==> src/rtl/my_fp_to_int.sv <==
// Pipelined float-to-signed-integer converter: unpack/classify, align, round/saturate.
// Valid-only stream, one word per clock, three clocks of latency.
module my_fp_to_int #(
    parameter int unsigned OutWidth     = 32,
    parameter int unsigned ExpWidth     = 8,
    parameter int unsigned ManWidth     = 23,
    parameter int unsigned ExpConst     = 127,
    parameter bit          RoundNearest = 1'b0
) (
    input  logic                       Clk_i,
    input  logic                       Rst_i,
    input  logic [ExpWidth+ManWidth:0] InData_i,
    input  logic                       InDataVal_i,
    output logic [OutWidth-1:0]        OutData_o,
    output logic                       OutDataVal_o,
    output logic                       Ovf_o
);
    localparam int unsigned EW   = ExpWidth + 2;
    localparam int unsigned SW   = ManWidth + 1;
    localparam int unsigned RW   = 2 * ManWidth + 1;
    localparam int unsigned RShW = $clog2(ManWidth + 1);
    localparam int unsigned LShW = $clog2(OutWidth);

    localparam logic [OutWidth:0]   MaxPosMag = {2'b00, {(OutWidth-1){1'b1}}};
    localparam logic [OutWidth:0]   MinNegMag = {2'b01, {(OutWidth-1){1'b0}}};
    localparam logic [OutWidth-1:0] MaxInt    = {1'b0, {(OutWidth-1){1'b1}}};
    localparam logic [OutWidth-1:0] MinInt    = {1'b1, {(OutWidth-1){1'b0}}};

    // ---------------- Stage 1: unpack / classify ----------------
    logic                w_sign;
    logic [ExpWidth-1:0] w_exp;
    logic [ManWidth-1:0] w_man;
    logic signed [EW-1:0] w_e;
    logic                w_zero;
    logic                w_special;
    logic                w_small;
    logic                w_big;

    assign w_sign    = InData_i[ExpWidth+ManWidth];
    assign w_exp     = InData_i[ExpWidth+ManWidth-1:ManWidth];
    assign w_man     = InData_i[ManWidth-1:0];
    assign w_e       = signed'(EW'(w_exp) - EW'(ExpConst));
    assign w_zero    = (w_exp == '0);
    assign w_special = &w_exp;
    assign w_small   = (int'(w_e) < 0);
    assign w_big     = (int'(w_e) >= int'(OutWidth) - 1);

    logic                 r_s1_val;
    logic                 r_s1_sign;
    logic signed [EW-1:0] r_s1_e;
    logic [SW-1:0]        r_s1_sig;
    logic                 r_s1_zero;
    logic                 r_s1_inf;
    logic                 r_s1_nan;
    logic                 r_s1_small;
    logic                 r_s1_big;

    always_ff @(posedge Clk_i or posedge Rst_i) begin
        if (Rst_i) begin
            r_s1_val   <= 1'b0;
            r_s1_sign  <= 1'b0;
            r_s1_e     <= '0;
            r_s1_sig   <= '0;
            r_s1_zero  <= 1'b0;
            r_s1_inf   <= 1'b0;
            r_s1_nan   <= 1'b0;
            r_s1_small <= 1'b0;
            r_s1_big   <= 1'b0;
        end else begin
            r_s1_val   <= InDataVal_i;
            r_s1_sign  <= w_sign;
            r_s1_e     <= w_e;
            r_s1_sig   <= {~w_zero, w_man};
            r_s1_zero  <= w_zero;
            r_s1_inf   <= w_special & (w_man == '0);
            r_s1_nan   <= w_special & (w_man != '0);
            r_s1_small <= w_small;
            r_s1_big   <= w_big;
        end
    end

    // ---------------- Stage 2: align ----------------
    logic [RShW-1:0]     w_rsh;
    logic [LShW-1:0]     w_lsh;
    logic [RW-1:0]       w_rvec;
    logic [OutWidth-1:0] w_lvec;
    logic                w_left;
    logic                w_ovr;
    logic [OutWidth-1:0] w_mag;
    logic                w_guard;
    logic                w_sticky;

    assign w_rsh  = RShW'(int'(ManWidth) - int'(r_s1_e));
    assign w_lsh  = LShW'(int'(r_s1_e) - int'(ManWidth));
    assign w_left = (int'(r_s1_e) >= int'(ManWidth));
    // e == OutWidth-1 still aligns exactly; only the most negative value survives it.
    assign w_ovr  = r_s1_big & (int'(r_s1_e) > int'(OutWidth) - 1);

    // Right shift keeps the shifted-out bits in the low ManWidth positions.
    always_comb begin
        w_rvec = {r_s1_sig, {ManWidth{1'b0}}};
        for (int k = 0; k < int'(RShW); k++) begin
            if (w_rsh[k]) begin
                w_rvec = w_rvec >> (32'd1 << k);
            end
        end
    end

    always_comb begin
        w_lvec = OutWidth'(r_s1_sig);
        for (int k = 0; k < int'(LShW); k++) begin
            if (w_lsh[k]) begin
                w_lvec = w_lvec << (32'd1 << k);
            end
        end
    end

    always_comb begin
        w_mag    = '0;
        w_guard  = 1'b0;
        w_sticky = 1'b0;
        if (r_s1_small) begin
            w_guard  = (int'(r_s1_e) == -1);
            w_sticky = |r_s1_sig[ManWidth-1:0];
        end else if (w_left) begin
            w_mag = w_lvec;
        end else begin
            w_mag    = OutWidth'(w_rvec[RW-1:ManWidth]);
            w_guard  = w_rvec[ManWidth-1];
            w_sticky = |w_rvec[ManWidth-2:0];
        end
    end

    logic                r_s2_val;
    logic                r_s2_sign;
    logic [OutWidth-1:0] r_s2_mag;
    logic                r_s2_guard;
    logic                r_s2_sticky;
    logic                r_s2_zero;
    logic                r_s2_nan;
    logic                r_s2_sat;

    always_ff @(posedge Clk_i or posedge Rst_i) begin
        if (Rst_i) begin
            r_s2_val    <= 1'b0;
            r_s2_sign   <= 1'b0;
            r_s2_mag    <= '0;
            r_s2_guard  <= 1'b0;
            r_s2_sticky <= 1'b0;
            r_s2_zero   <= 1'b0;
            r_s2_nan    <= 1'b0;
            r_s2_sat    <= 1'b0;
        end else begin
            r_s2_val    <= r_s1_val;
            r_s2_sign   <= r_s1_sign;
            r_s2_mag    <= w_mag;
            r_s2_guard  <= w_guard;
            r_s2_sticky <= w_sticky;
            r_s2_zero   <= r_s1_zero;
            r_s2_nan    <= r_s1_nan;
            r_s2_sat    <= r_s1_inf | w_ovr;
        end
    end

    // ---------------- Stage 3: round / sign / saturate ----------------
    logic                w_inc;
    logic [OutWidth:0]   w_rmag;
    logic                w_over;
    logic [OutWidth-1:0] w_res;
    logic                w_res_ovf;

    assign w_inc  = RoundNearest & r_s2_guard & (r_s2_sticky | r_s2_mag[0]);
    assign w_rmag = {1'b0, r_s2_mag} + (OutWidth+1)'(w_inc);
    assign w_over = r_s2_sign ? (w_rmag > MinNegMag) : (w_rmag > MaxPosMag);

    always_comb begin
        w_res     = '0;
        w_res_ovf = 1'b0;
        if (r_s2_nan) begin
            w_res     = MaxInt;
            w_res_ovf = 1'b1;
        end else if (r_s2_zero) begin
            w_res     = '0;
        end else if (r_s2_sat || w_over) begin
            w_res     = r_s2_sign ? MinInt : MaxInt;
            w_res_ovf = 1'b1;
        end else begin
            w_res     = r_s2_sign ? -w_rmag[OutWidth-1:0] : w_rmag[OutWidth-1:0];
        end
    end

    logic                r_out_val;
    logic [OutWidth-1:0] r_out_data;
    logic                r_out_ovf;

    always_ff @(posedge Clk_i or posedge Rst_i) begin
        if (Rst_i) begin
            r_out_val  <= 1'b0;
            r_out_data <= '0;
            r_out_ovf  <= 1'b0;
        end else begin
            r_out_val <= r_s2_val;
            if (r_s2_val) begin
                r_out_data <= w_res;
                r_out_ovf  <= w_res_ovf;
            end
        end
    end

    assign OutData_o    = r_out_data;
    assign OutDataVal_o = r_out_val;
    assign Ovf_o        = r_out_ovf;

endmodule

==> config.mk <==
export PLATFORM = asap7
export DESIGN_NAME = my_fp_to_int
export DESIGN_NICKNAME = d
export VERILOG_FILES = /design/src/rtl/my_fp_to_int.sv
export SDC_FILE = /design/constraint.sdc
export NUM_CORES = 1
export LEC_CHECK = 0
export BUFFER_PORTS_ARGS = -buffer_cell BUFx3_ASAP7_75t_R
export CAP_MARGIN = 15
export CORE_ASPECT_RATIO = 1.75
export CORE_UTILIZATION = 55
export CORNER = TC
export CTS_CLUSTER_SIZE = 20
export DETAILED_ROUTE_END_ITERATION = 12
export PLACE_DENSITY = 0.88
export SYNTH_ARGS = -nofsm -noshare
export SYNTH_HDL_FRONTEND = slang
export SYNTH_SLANG_ARGS = --single-unit
==> constraint.sdc <==
# times in ps, capacitances in fF
create_clock -name Clk_i -period 303 [get_ports Clk_i]
set_input_delay 30.3 -clock Clk_i [delete_from_list [all_inputs] [get_ports Clk_i]]
set_output_delay 30.3 -clock Clk_i [all_outputs]
set_load 0.5 [all_outputs]
Yosys cells after proc, flatten, opt, wreduce, memory -nomap -nowiden. Cells that the tools add are included.

Bits in registers: 111.

Reduce and logical (&&, ||, !) cells: 5. Order comparisons: 6. $add $sub $neg: 4. Bitwise gates (word level): 5. Mux-type cells: 21.

Operators with widths (number): two-way mux 32 bit (11); two-way mux 47 bit (5); greater-than comparator 32 x 31 -> 1 bit (second input constant) (1); greater-than comparator 32 bit (second input constant) (1); negation 32 bit (1); two-way mux 25 bit (1); zero test 23 bit (1); nonzero test 23 bit (1); >= comparator 9 x 6 -> 1 bit (second input constant) (2); greater-than comparator 9 x 6 -> 1 bit (second input constant) (1); < comparator 9 x 1 -> 1 bit (second input constant) (1); subtractor 8 x 7 -> 9 bit (second input constant) (1); zero test 8 bit (1); AND reduction 8 bit (1); subtractor 5 bit (first input constant) (1); subtractor 5 bit (second input constant) (1); two-way mux 1 bit (4); bitwise AND 1 bit (3); logical OR 1 bit (1); inverter 1 bit (1); bitwise OR 1 bit (1).

Longest topological paths before layout. Gate-level depths: netlist of the first run.

Depth in word-level cells: 8. Depth in mapped cells: 9. Depth with buffers taken out: 7.

Worst setup path after synthesis of the first run. OpenSTA, ideal clock, no wires.

Path kind: flip-flop to flip-flop. Start point: register r_s2_mag[0]. End point: register r_out_data[15] (netlist: OutData_o[15]). Setup slack: -34.8 ps. Required time: 282.5 ps. Path buffers: 2. Library setup time: 20.5 ps. Arrival: 317.3 ps. Stages on the path, launching flop included: 9. Cell sequence: DFFASRHQNx1 > AND4x2 > AND3x4 > AND5x1 > AO21x1 > AND3x1 > BUFx6f > BUFx6f > AO221x2.

Longest elaborated chain between the ends: 6. Elaborated cells between the ends (all ways): 9. Those cells by class: add/sub (1); order compare (2); mux (5); reduce/logical (1).

Ends and longest elaborated chain: start: declaration (line 136) `logic [OutWidth-1:0] r_s2_mag;`; start signal: assignment (line 156) `r_s2_mag <= w_mag;`; greater-than comparator 32 x 31 -> 1 bit or greater-than comparator 32 bit (tied branches) (line 174) `assign w_over = r_s2_sign ? (w_rmag > MinNegMag) : (w_rmag > MaxPosMag);`; two-way mux 1 bit (line 174); logical OR 1 bit (line 184) `end else if (r_s2_sat || w_over) begin`; two-way mux 32 bit * (line 184); two-way mux 32 bit * (line 182) `end else if (r_s2_zero) begin`; two-way mux 32 bit * (line 179) `if (r_s2_nan) begin`; end signal: assignment (line 204) `r_out_data <= w_res;`; end: declaration (line 193) `logic [OutWidth-1:0] r_out_data;`.

Every way passes the cells marked *; elsewhere a longest branch is shown, timed or not. A chain may end at the register's enable or synchronous reset.

Final worst setup path of the first run.
Start point: register r_s1_e[1]. End point: register r_s2_mag[21].

Longest elaborated chain between the ends: 7. Elaborated cells between the ends (all ways): 13. Those cells by class: add/sub (2); order compare (1); mux (10).

Ends and longest elaborated chain: start: declaration (line 50) `logic signed [EW-1:0] r_s1_e;`; start signal: assignment (line 72) `r_s1_e <= w_e;`; subtractor 5 bit, on equally long branches (line 93, 94); two-way mux 47 bit or two-way mux 32 bit (tied branches) (4 in series) (line 103, 112); two-way mux 32 bit * (line 125) `end else if (w_left) begin`; two-way mux 32 bit * (line 122) `if (r_s1_small) begin`; named net w_mag[21] (line 89) `logic [OutWidth-1:0] w_mag;`.

Mark *: on every way through the listed nets, which the timed path passes. The rest lies on a longest branch.

==> impl_results.md, run 1 <==
* H-Tree Depth at 3
* Total number of vias at 9,692
* Simple logic cell fraction of the synthesized area at 0.2184
* Most common cell on crit path: AOI21x1
* Status: finished, violations left
* Synth-to-layout area growth at 29.34%
* Commonest non-fill, non-tap cells in the layout: BUFx3, DFFASRHQNx1, TIEHIx1, BUFx2, INVx1
* Post-synthesis adder-cell area fraction at 0
* Nets at 1,238
* Finish-stage setup viols at 63
* Fmax achieved at 3004 MHz
* Routed Antenna Nets at 0
* Final WS setup at -29.94 ps
* Skew-Pair Late Insertion Delay at 72 ps
* Critical path class: flip-flop to flip-flop
* Grt total ovfl at 0
* Power Dens Cells at 9644 nW/um^2
* Vias/cell at 7.190
* Slew headroom at 0.5696
* Worst path cell trace: BUFx6f > BUFx4f > NOR2x1 > AOI21x1 > OR2x2 > OA21x2 > AOI21x1 > AO222x2 > AO32x1
* Largest area contributor in the netlist: DFFASRHQNx1
* Die Span X at 12.91 microns
* Tmin final at 332.9 ps
* Post-Synthesis Cells at 840
* Largest cells by area after synthesis: DFFASRHQNx1, AO21x1, NAND2x1
* Filler instances at 922
* Failing checks: negative setup slack
* Worst Path Required at 369 ps
* Yosys warns at 1
* Crit-path leading delay family: compound AO/OA/AOI/OAI gates
* Final Core Density at 0.7219
* TritonCTS clock tree: built
* # Max-Cap Violations at 0
* Die Y at 21.09 microns
* Final period util at 1.099
* Largest family of logic cells by synthesized area: compound AO/OA/AOI/OAI gates
* CP peak stage delay at 65 ps
* Crit path arrival time at 399 ps
* Largest net degree at the start of global routing at 73
* Mapped cell area at 114.5 sq um
* Cell variety after synth at 45
* DP HPWL at 2293 microns
* Starting DRT DRC Count at 242
* Xor-xnor portion of the synthesized cell area at 0.05768
* IO Port Bufs at 68
* Max clock buf depth at 2
* Die area at 272.1 sq um
* Share of layout cells above drive strength 1 at 0.4553
* GRT Total Usage at 0.1311
* Wire per inst at 2.213 microns
* Clock sink count at 110
* Vias in the first global route at 9,263
* Worst vdd ir at 5.103 mV
* Critical Path Source Type: flip-flop
* CP endpoint kind: flip-flop
* TritonRoute pass-1 iters at 4
* Critical path fanouts, max at 21
* Synth Area per Inst at 0.1363 sq um
* N_diodes at 0
* Dpl ws at -18.81 ps
* # IOs at 69
* First-pass GRT wire length at 4483 microns
* Core ar. at 205.1 sq um
* Total wire length at 2983 microns
* Min-delay worst type: input port to flip-flop
* CTS root buf: BUFx4
* Number of synthesized register bits at 110
* RSZ-0062 raised after global routing: true
* Final hold slack at 1.028 ps
* Clock Skew at 6.912 ps
* Slew @ Worst Pin at 137.7 ps
* Final Max Slew Viols at 0
* CTS clk-pin slew, worst paths at 33 ps
* DR DRC count at 0
* Leakage at 108.3 nW
* Slowest CP cell: DFFASRHQNx1
* Top cell type's share of synthesized area at 0.3642
* Initial Util at 0.5581
* Final GP Congestion at 0.7067
* Compound-cell area share of the yosys netlist at 0.2901
* FP Rows at 70
* Num CTS Buffers at 9
* Commonest non-fill, non-tap cell in the layout: BUFx3
* Final hold vios at 0
* Buf+Inv Stages, Crit Path at 2
* Sequential fraction of the synthesis area at 0.3642
routing by layer:
layer,share of wire,GRT usage,vias to the layer above,routed length (microns)
M1,-,-,3617,-
M2,0.23,0.1883,5152,692
M3,0.59,0.3263,736,1755
M4,0.078,0.02419,173,234
M5,0.094,0.08539,7,279
M6,0.00067,0.0004755,7,2
M7,0.0064,0.006882,-,19
repair_timing:
action / in CTS / in global routing
hold endpoints to repair: 76 / 4
hold buffers: 91 / 4
cloned: 2 / 3
setup buffers: 3 / 6
resized for setup: 15 / 8
setup endpoints to repair: 61 / 63
pin swaps: 13 / 9
worst reg2reg max path, stage delays in order, from the launching register on:
cell         delay [ps]
DFFASRHQNx1          65
BUFx6f               29
BUFx4f               43
NOR2x1               22
AOI21x1              24
OR2x2                28
OA21x2               27
AOI21x1              15
AO222x2              45
AO32x1               31
cell families (layout without fill, tap and decap cells):
kind of cell / after synthesis / after routing
AOI/OAI and AO/OA: 283 / 283
and+or+nand+nor: 270 / 270
buffers and inverters: 135 / 392
DFF: 110 / 110
xor gates and xnor gates: 41 / 43
other: 1 / 110
flip-flops by register name, summed over array words and instances, names as in the netlist, 9 cells and up:
| signal | count |
|---|---|
| OutData_o | 32 |
| r_s2_mag | 32 |
| r_s1_e | 9 |
| r_s1_sig | 24 |
power by group:
| part | switching [W] | internal, W |
|---|---|---|
| clock | 0.000158 | 0.0000783 |
| sequential | 0.0000402 | 0.000394 |
| combinational | 0.000348 | 0.000409 |
cell usage after synthesis (all sizes together):
cell	instances
DFFASRHQN	110
INV	79
AO21	73
NAND2	70
BUF	56
AND2	46
OA21	46
AO221	37
AND3	35
OR2	35
NOR2	32
OA211	30
AO32	26
XOR2	23
AOI21	20
OAI21	20
XNOR2	18
AND4	17
OR3	14
AND5	7
AO222	7
AO22	7
AOI211	6
OR4	6
AO31	4
OR5	4
NAND3	3
AO211	2
AO33	1
AOI22	1
NOR3	1
OA22	1
OA31	1
OAI22	1
TIEHI	1
final timing paths:
kind | start | end | slack [ps] | depth (start not counted)
worst max-delay path | r_s1_e[1]$_DFF_PP0_ | r_s2_mag[21]$_DFF_PP0_ | -30 | 9
min in group asynchronous | Rst_i | r_s1_sign$_DFF_PP0_ | 3 | 4
worst max register to register | r_s1_e[1]$_DFF_PP0_ | r_s2_mag[21]$_DFF_PP0_ | -30 | 9
worst min register to register | r_s1_nan$_DFF_PP0_ | r_s2_nan$_DFF_PP0_ | 42 | 1
max in group asynchronous | Rst_i | r_s2_val$_DFF_PP0_ | 182 | 5
worst min-delay path | InData_i[24] | r_s1_e[1]$_DFF_PP0_ | 1 | 3
through the flow:
| stage | instances | TNS, ps | instance area (sq um) | total power, W |
|---|---|---|---|---|
| 2_1_floorplan | 949 | -434.2 | 120.1 | 0.0009531 |
| 3_3_place_gp | 1223 | -284.9 | 136.9 | 0.001135 |
| 3_5_place_dp | 1223 | -465.2 | 136.9 | 0.001145 |
| 4_1_cts | 1335 | -607.4 | 146.4 | 0.001395 |
| 5_1_grt | 1348 | -1255 | 148.1 | 0.001462 |
| 6_report | 1348 | -980.7 | 148.1 | 0.001428 |
cell type report:
type	count	area [sq um]	area share
Sequential cell	110	41.70	0.2816
Tie cell	110	4.811	0.03249
Tap cell	140	4.082	0.02757
Multi-Input combinational cell	596	65.86	0.4447
Timing Repair Buffer	297	26.17	0.1767
Clock inverter	6	0.8602	0.005809
Clock buffer	10	1.094	0.007384
Inverter	79	3.514	0.02373
Note: power is estimated with default switching activity, not from simulation.
==> run 2, diff against run 1 <==
==> constraint.sdc (replaced) <==
# times in ps, capacitances in fF
create_clock -name Clk_i -period 303 [get_ports Clk_i]
set_input_delay 15.15 -clock Clk_i [delete_from_list [all_inputs] [get_ports Clk_i]]
set_output_delay 15.15 -clock Clk_i [all_outputs]
set_load 0.5 [all_outputs]
==> run 2 against run 1 <==
Against the previous run:
- first-iteration DRC count rose by 19%
- via count increased by 1.8%
- combinational power rose by 0.8%
- final cell count up 1.9%
- setup slack improved by 1.2 ps
- highest routed layer unchanged
- global-route usage rose by 0.27 points
- non-clock buffer count increased by 28
- utilization rose by 1.2 points
- flip-flop and latch count did not move
- hold slack gained 2.2 ps
- the run still ends with negative setup slack unresolved
- power up 0.86%
- clock power rose by 3%
==> impl_results.md, run 2 (same netlist as run 1, synthesis figures left out) <==
* Status: finished, violations left
* Failing checks: negative setup slack
* # IOs at 69
* Clock sink count at 110
* Final WS setup at -28.72 ps
* Power Dens Cells at 9565 nW/um^2
* Final Core Density at 0.7341
* Tmin final at 331.7 ps
* # Max-Cap Violations at 0
* Worst Path Required at 356 ps
* Critical Path Source Type: flip-flop
* Die area at 272.1 sq um
* Slew headroom at 0.6090
* N_diodes at 0
* Max clock buf depth at 2
* Nets at 1,264
* DP HPWL at 2231 microns
* FP Rows at 70
* Skew-Pair Late Insertion Delay at 72 ps
* DR DRC count at 0
* Switching Fraction at 0.3789
* Synth-to-layout area growth at 31.53%
* Die Span X at 12.91 microns
* Final Max Slew Viols at 0
* Total number of vias at 9,871
* Crit path arrival time at 385 ps
* H-Tree Depth at 3
* Wire length on M3 at 1742 microns
* Sequential Power Share at 0.301
* Total wire length at 3002 microns
* Initial Util at 0.5581
* Internal power at 0.0008946 W
* Final GP Congestion at 0.6924
* CP endpoint kind: flip-flop
* Core ar. at 205.1 sq um
* Vias/cell at 7.184
* Die Y at 21.09 microns
* Vias in the first global route at 9,522
* Clk pwr share at 0.170
* Finish-stage setup viols at 61
* HP Start: InData_i[30]
* Critical path fanouts, max at 21
* Final period util at 1.095
* First-pass GRT wire length at 4579 microns
* DRT M2 WL at 700 microns
* Commonest non-fill, non-tap cells in the layout: BUFx3, BUFx2, DFFASRHQNx1, TIEHIx1, INVx1
* IO Port Bufs at 68
* Starting DRT DRC Count at 289
* Worst Setup SP: r_s1_e[1]$_DFF_PP0_
* Leakage at 110.6 nW
* Final hold slack at 3.215 ps
* Clock Skew at 8.096 ps
* CTS root buf: BUFx4
* Wire per inst at 2.185 microns
* Comb pwr share at 0.529
* RSZ-0062 raised after global routing: true
* Routed Antenna Nets at 0
* GRT Total Usage at 0.1338
* Reg2reg start: r_s1_e[1]$_DFF_PP0_
* Psw at 0.0005458 W
* Num CTS Buffers at 9
* Fmax achieved at 3015 MHz
* Grt total ovfl at 0
* Min-delay worst type: input port to flip-flop
* Share of layout cells above drive strength 1 at 0.4708
* Worst vdd ir at 5.612 mV
* M4 routed WL at 226 microns
* Final hold vios at 0
* TritonCTS clock tree: built
* Commonest non-fill, non-tap cell in the layout: BUFx3
* CTS clk-pin slew, worst paths at 32 ps
* Dpl ws at -16.95 ps
* Largest net degree at the start of global routing at 73
* Critical path class: flip-flop to flip-flop
* Slew @ Worst Pin at 125.1 ps
* TritonRoute pass-1 iters at 4
[run 2: cell types whose count changed in the layout (fill, tap and decap cells not counted), sizes merged]
cell / delta
INV: -2
CKINVDC: +2
BUF: +28
XNOR2: -2
[run 2: metal layers]
| metal | share of wire | global-route usage |
|---|---|---|
| M4 | 0.075 | 0.02419 |
| M3 | 0.58 | 0.3303 |
| M7 | 0.013 | 0.01543 |
| M6 | 0.00067 | 0.001427 |
| M2 | 0.23 | 0.1913 |
| M5 | 0.097 | 0.08583 |
[run 2: area by class of cell]
cell class	count	area, sq um
tap	140	4.082
clock buffer	10	1.123
timing repair buffer	325	28.53
tie	110	4.811
multi-input combinational	594	65.46
fill	880	54.54
sequential	110	41.70
inverter	79	3.543
clock inverter	6	1.341
[run 2: timing repair]
action                                  4_1_cts  5_1_grt
hold buffers                                126        1
resized for setup                            23       10
setup buffers                                 3        3
endpoints found under the setup margin       61       62
hold endpoints to repair                     77        1
cloned                                        2        1
pin swaps                                    16        8
[run 2: through the flow]
step | instance area, sq um | TNS (ps) | std cells | total power, W
after CTS | 149.9 | -553.5 | 1369 | 0.001419
after detailed placement | 136.9 | -408.4 | 1222 | 0.001144
after global placement | 136.9 | -229.5 | 1222 | 0.001136
final | 150.6 | -828.2 | 1374 | 0.001440
after global routing | 150.6 | -1057 | 1374 | 0.001480
after floorplan | 120.1 | -434.2 | 949 | 0.0009531
[run 2: worst max-delay path: stages, from the launching register on]
cell and delay [ps]:
DFFASRHQNx1 67, BUFx6f 32, INVx3 16, BUFx6f 24, OA21x2 29, OR2x2 27, OA211x2 38, AOI21x1 24
AO21x1 25, OA211x2 25
[run 2: power groups by stage]
stage,clock network [W],registers (W),logic [W]
final,0.000244,0.000433,0.000763
after global routing,0.000256,0.000437,0.000787
after CTS,0.000242,0.000434,0.000743
after detailed placement,0,0.000445,0.000699
after global placement,0,0.000444,0.000692
after floorplan,0,0.000447,0.000506
[run 2: path summary, 6_finish.rpt]
kind / cells after the start / slack (ps) / to
setup / recovery: 9 / -29 / r_s2_mag[0]$_DFF_PP0_
hold reg to reg: 1 / 42 / r_s2_zero$_DFF_PP0_
min in group asynchronous: 5 / 7 / r_s1_sig[14]$_DFF_PP0_
hold / removal: 5 / 3 / r_s1_zero$_DFF_PP0_
max in group asynchronous: 6 / 200 / OutData_o[4]$_DFFE_PP0P_
setup reg to reg: 9 / -29 / r_s2_mag[0]$_DFF_PP0_
==> run 3, diff against run 2 <==
Settings changed: CORE_UTILIZATION 55 to 60, PLACE_DENSITY 0.88 to 0.9, RECOVER_POWER set to 100, SKIP_LAST_GASP set to 1.
Clock period 303 ps to 385 ps, I/O delays scaled along.
==> run 3 against run 2 <==
Against the previous run:
- the run ends with max-capacitance violations, max-slew violations unresolved
- power decreased by 28%
- clock-buffer cell count increased by 1
- first-iteration DRC count decreased by 13%
- clock power decreased by 20%
- largest cell class unchanged
- register-to-register slack improved by 31 ps
- critical path depth decreased by 2
- highest routed layer is now M6
- die area decreased by 7.3%
- cell area decreased by 8.8%
- critical path type unchanged
- clock skew decreased by 1.3 ps
==> impl_results.md, run 3 (same netlist as run 1, synthesis figures left out) <==
* Total number of vias at 9,416
* Worst hold path endpoint: r_s1_e[5]$_DFF_PP0_
* Critical Path Source Type: flip-flop
* HP Start: InData_i[28]
* Status: finished, violations left
* Critical path fanouts, max at 54
* Critical path class: flip-flop to flip-flop
* Worst vdd ir at 4.289 mV
* RSZ-0062 raised after global routing: false
* Clock Skew at 6.842 ps
* Total wire length at 2769 microns
* Largest net degree at the start of global routing at 62
* Die Y at 20.27 microns
* Hold Crit Depth at 4
* Fmax achieved at 2612 MHz
* Final GP Congestion at 0.7255
* Share of layout cells above drive strength 1 at 0.4083
* Worst flop-to-flop path endpoint: r_s2_mag[24]$_DFF_PP0_
* FP Rows at 67
* N_diodes at 0
* Commonest non-fill, non-tap cells in the layout: BUFx2, DFFASRHQNx1, TIEHIx1, INVx1, AO21x1
* Resize count post-CTS at 0
* Slew @ Worst Pin at 494.1 ps
* Post-CTS Hold Buffers at 123
* CTS clk-pin slew, worst paths at 33 ps
* Wire per inst at 2.192 microns
* Num CTS Buffers at 9
* DP HPWL at 2074 microns
* Initial Util at 0.6105
* Max clock buf depth at 2
* Nets at 1,159
* Die Span X at 12.44 microns
* Tmin final at 382.9 ps
* TritonCTS clock tree: built
* Finish-stage setup viols at 0
* Failing checks: max-capacitance violations, max-slew violations
* Min-delay worst type: input port to flip-flop
* Power Dens Cells at 7582 nW/um^2
* Vias/cell at 7.455
* Synth-to-layout area growth at 19.94%
* IO Port Bufs at 68
* Grt total ovfl at 0
* Postcts setup bufs at 0
* Final Max Slew Viols at 62
* # Max-Cap Violations at 1
* Starting DRT DRC Count at 250
* GRT Total Usage at 0.1344
* Worst Path Required at 436 ps
* H-Tree Depth at 3
* Final hold vios at 0
* Routed Antenna Nets at 0
* Reg2reg start: r_s1_e[0]$_DFF_PP0_
* Final period util at 0.9945
* Leakage at 91.27 nW
* Vias in the first global route at 8,909
* CTS root buf: BUFx4
* CP endpoint kind: flip-flop
* # IOs at 69
* TritonRoute pass-1 iters at 4
* Clock sink count at 110
* Reg-to-reg slack, setup at 2 ps
* Skew-Pair Late Insertion Delay at 71 ps
* Final TNS setup at 0 ps
* Commonest non-fill, non-tap cell in the layout: BUFx2
* First-pass GRT wire length at 4292 microns
* Slew headroom at -0.5439
* DR DRC count at 0
* Filler instances at 892
* Die area at 252.2 sq um
* Overall power at 0.001041 W
* R2R cell count at 7
* Crit path arrival time at 434 ps
* Core ar. at 187.6 sq um
[run 3: changes by cell type in the layout (fill, tap and decap cells not counted), moves of 4 or more]
cell / change
BUFx2: +63
AO21x1: +5
BUFx4f: -5
AO21x2: -5
INVx1: +4
BUFx3: -140
BUFx6f: -22
[run 3: worst max-delay path by stage]
stage | to | from | cells after the start | slack [ps]
finish | r_s2_mag[24]$_DFF_PP0_ | r_s1_e[0]$_DFF_PP0_ | 7 | 2
floorplan | OutData_o[15]$_DFFE_PP0P_ | r_s2_mag[0]$_DFF_PP0_ | 8 | 47
CTS | r_s2_mag[24]$_DFF_PP0_ | r_s1_e[0]$_DFF_PP0_ | 7 | 23
global route | r_s2_mag[15]$_DFF_PP0_ | r_s1_e[0]$_DFF_PP0_ | 8 | 3
detailed placement | r_s2_mag[24]$_DFF_PP0_ | r_s1_e[0]$_DFF_PP0_ | 7 | 28
global placement | r_s2_mag[24]$_DFF_PP0_ | r_s1_e[0]$_DFF_PP0_ | 7 | 31
[run 3: cell type report]
class,count,area (sq um),area share
Tap cell,134,3.907,0.02845
Clock buffer,11,1.298,0.009449
Clock inverter,5,0.5832,0.004247
Tie cell,110,4.811,0.03504
Inverter,79,3.455,0.02516
Sequential cell,110,41.70,0.3036
Multi-Input combinational cell,594,64.75,0.4715
Timing Repair Buffer,220,16.83,0.1225
[run 3: metrics by stage]
stage,area (sq um),hold slack (ps),cells,setup slack (ps),util
3_5_place_dp,127.6,23.36,1124,27.83,0.6801
5_1_grt,137.3,3.725,1263,2.838,0.7322
2_1_floorplan,119.3,8.874,949,47.21,-
3_3_place_gp,127.6,23.35,1124,30.68,0.6801
4_1_cts,138.4,5.011,1263,22.61,0.7380
6_report,137.3,6.416,1263,2.108,0.7322
[run 3: power breakdown]
group          switching, W  internal, W
Clock              0.000122    0.0000717
Sequential        0.0000390     0.000311
Combinational      0.000243     0.000255
Total              0.000404     0.000637
[run 3: per-layer routing]
| metal | routed length (microns) | vias to the layer above | track usage | part of all wire |
|---|---|---|---|---|
| M1 | - | 3461 | - | - |
| M4 | 260 | 207 | 0.02873 | 0.094 |
| M7 | 0 | - | 0 | 0 |
| M5 | 320 | 4 | 0.09573 | 0.12 |
| M2 | 637 | 4919 | 0.2037 | 0.23 |
| M3 | 1547 | 825 | 0.3193 | 0.56 |
| M6 | 3 | 0 | 0 | 0.0011 |
[run 3: critical path: stages, from the launching register on]
cell and delay, ps:
DFFASRHQNx1 93, BUFx6f 46, OA211x2 67, OR3x1 34
OA21x2 22, AO221x1 37, INVx1 14, AO221x1 29
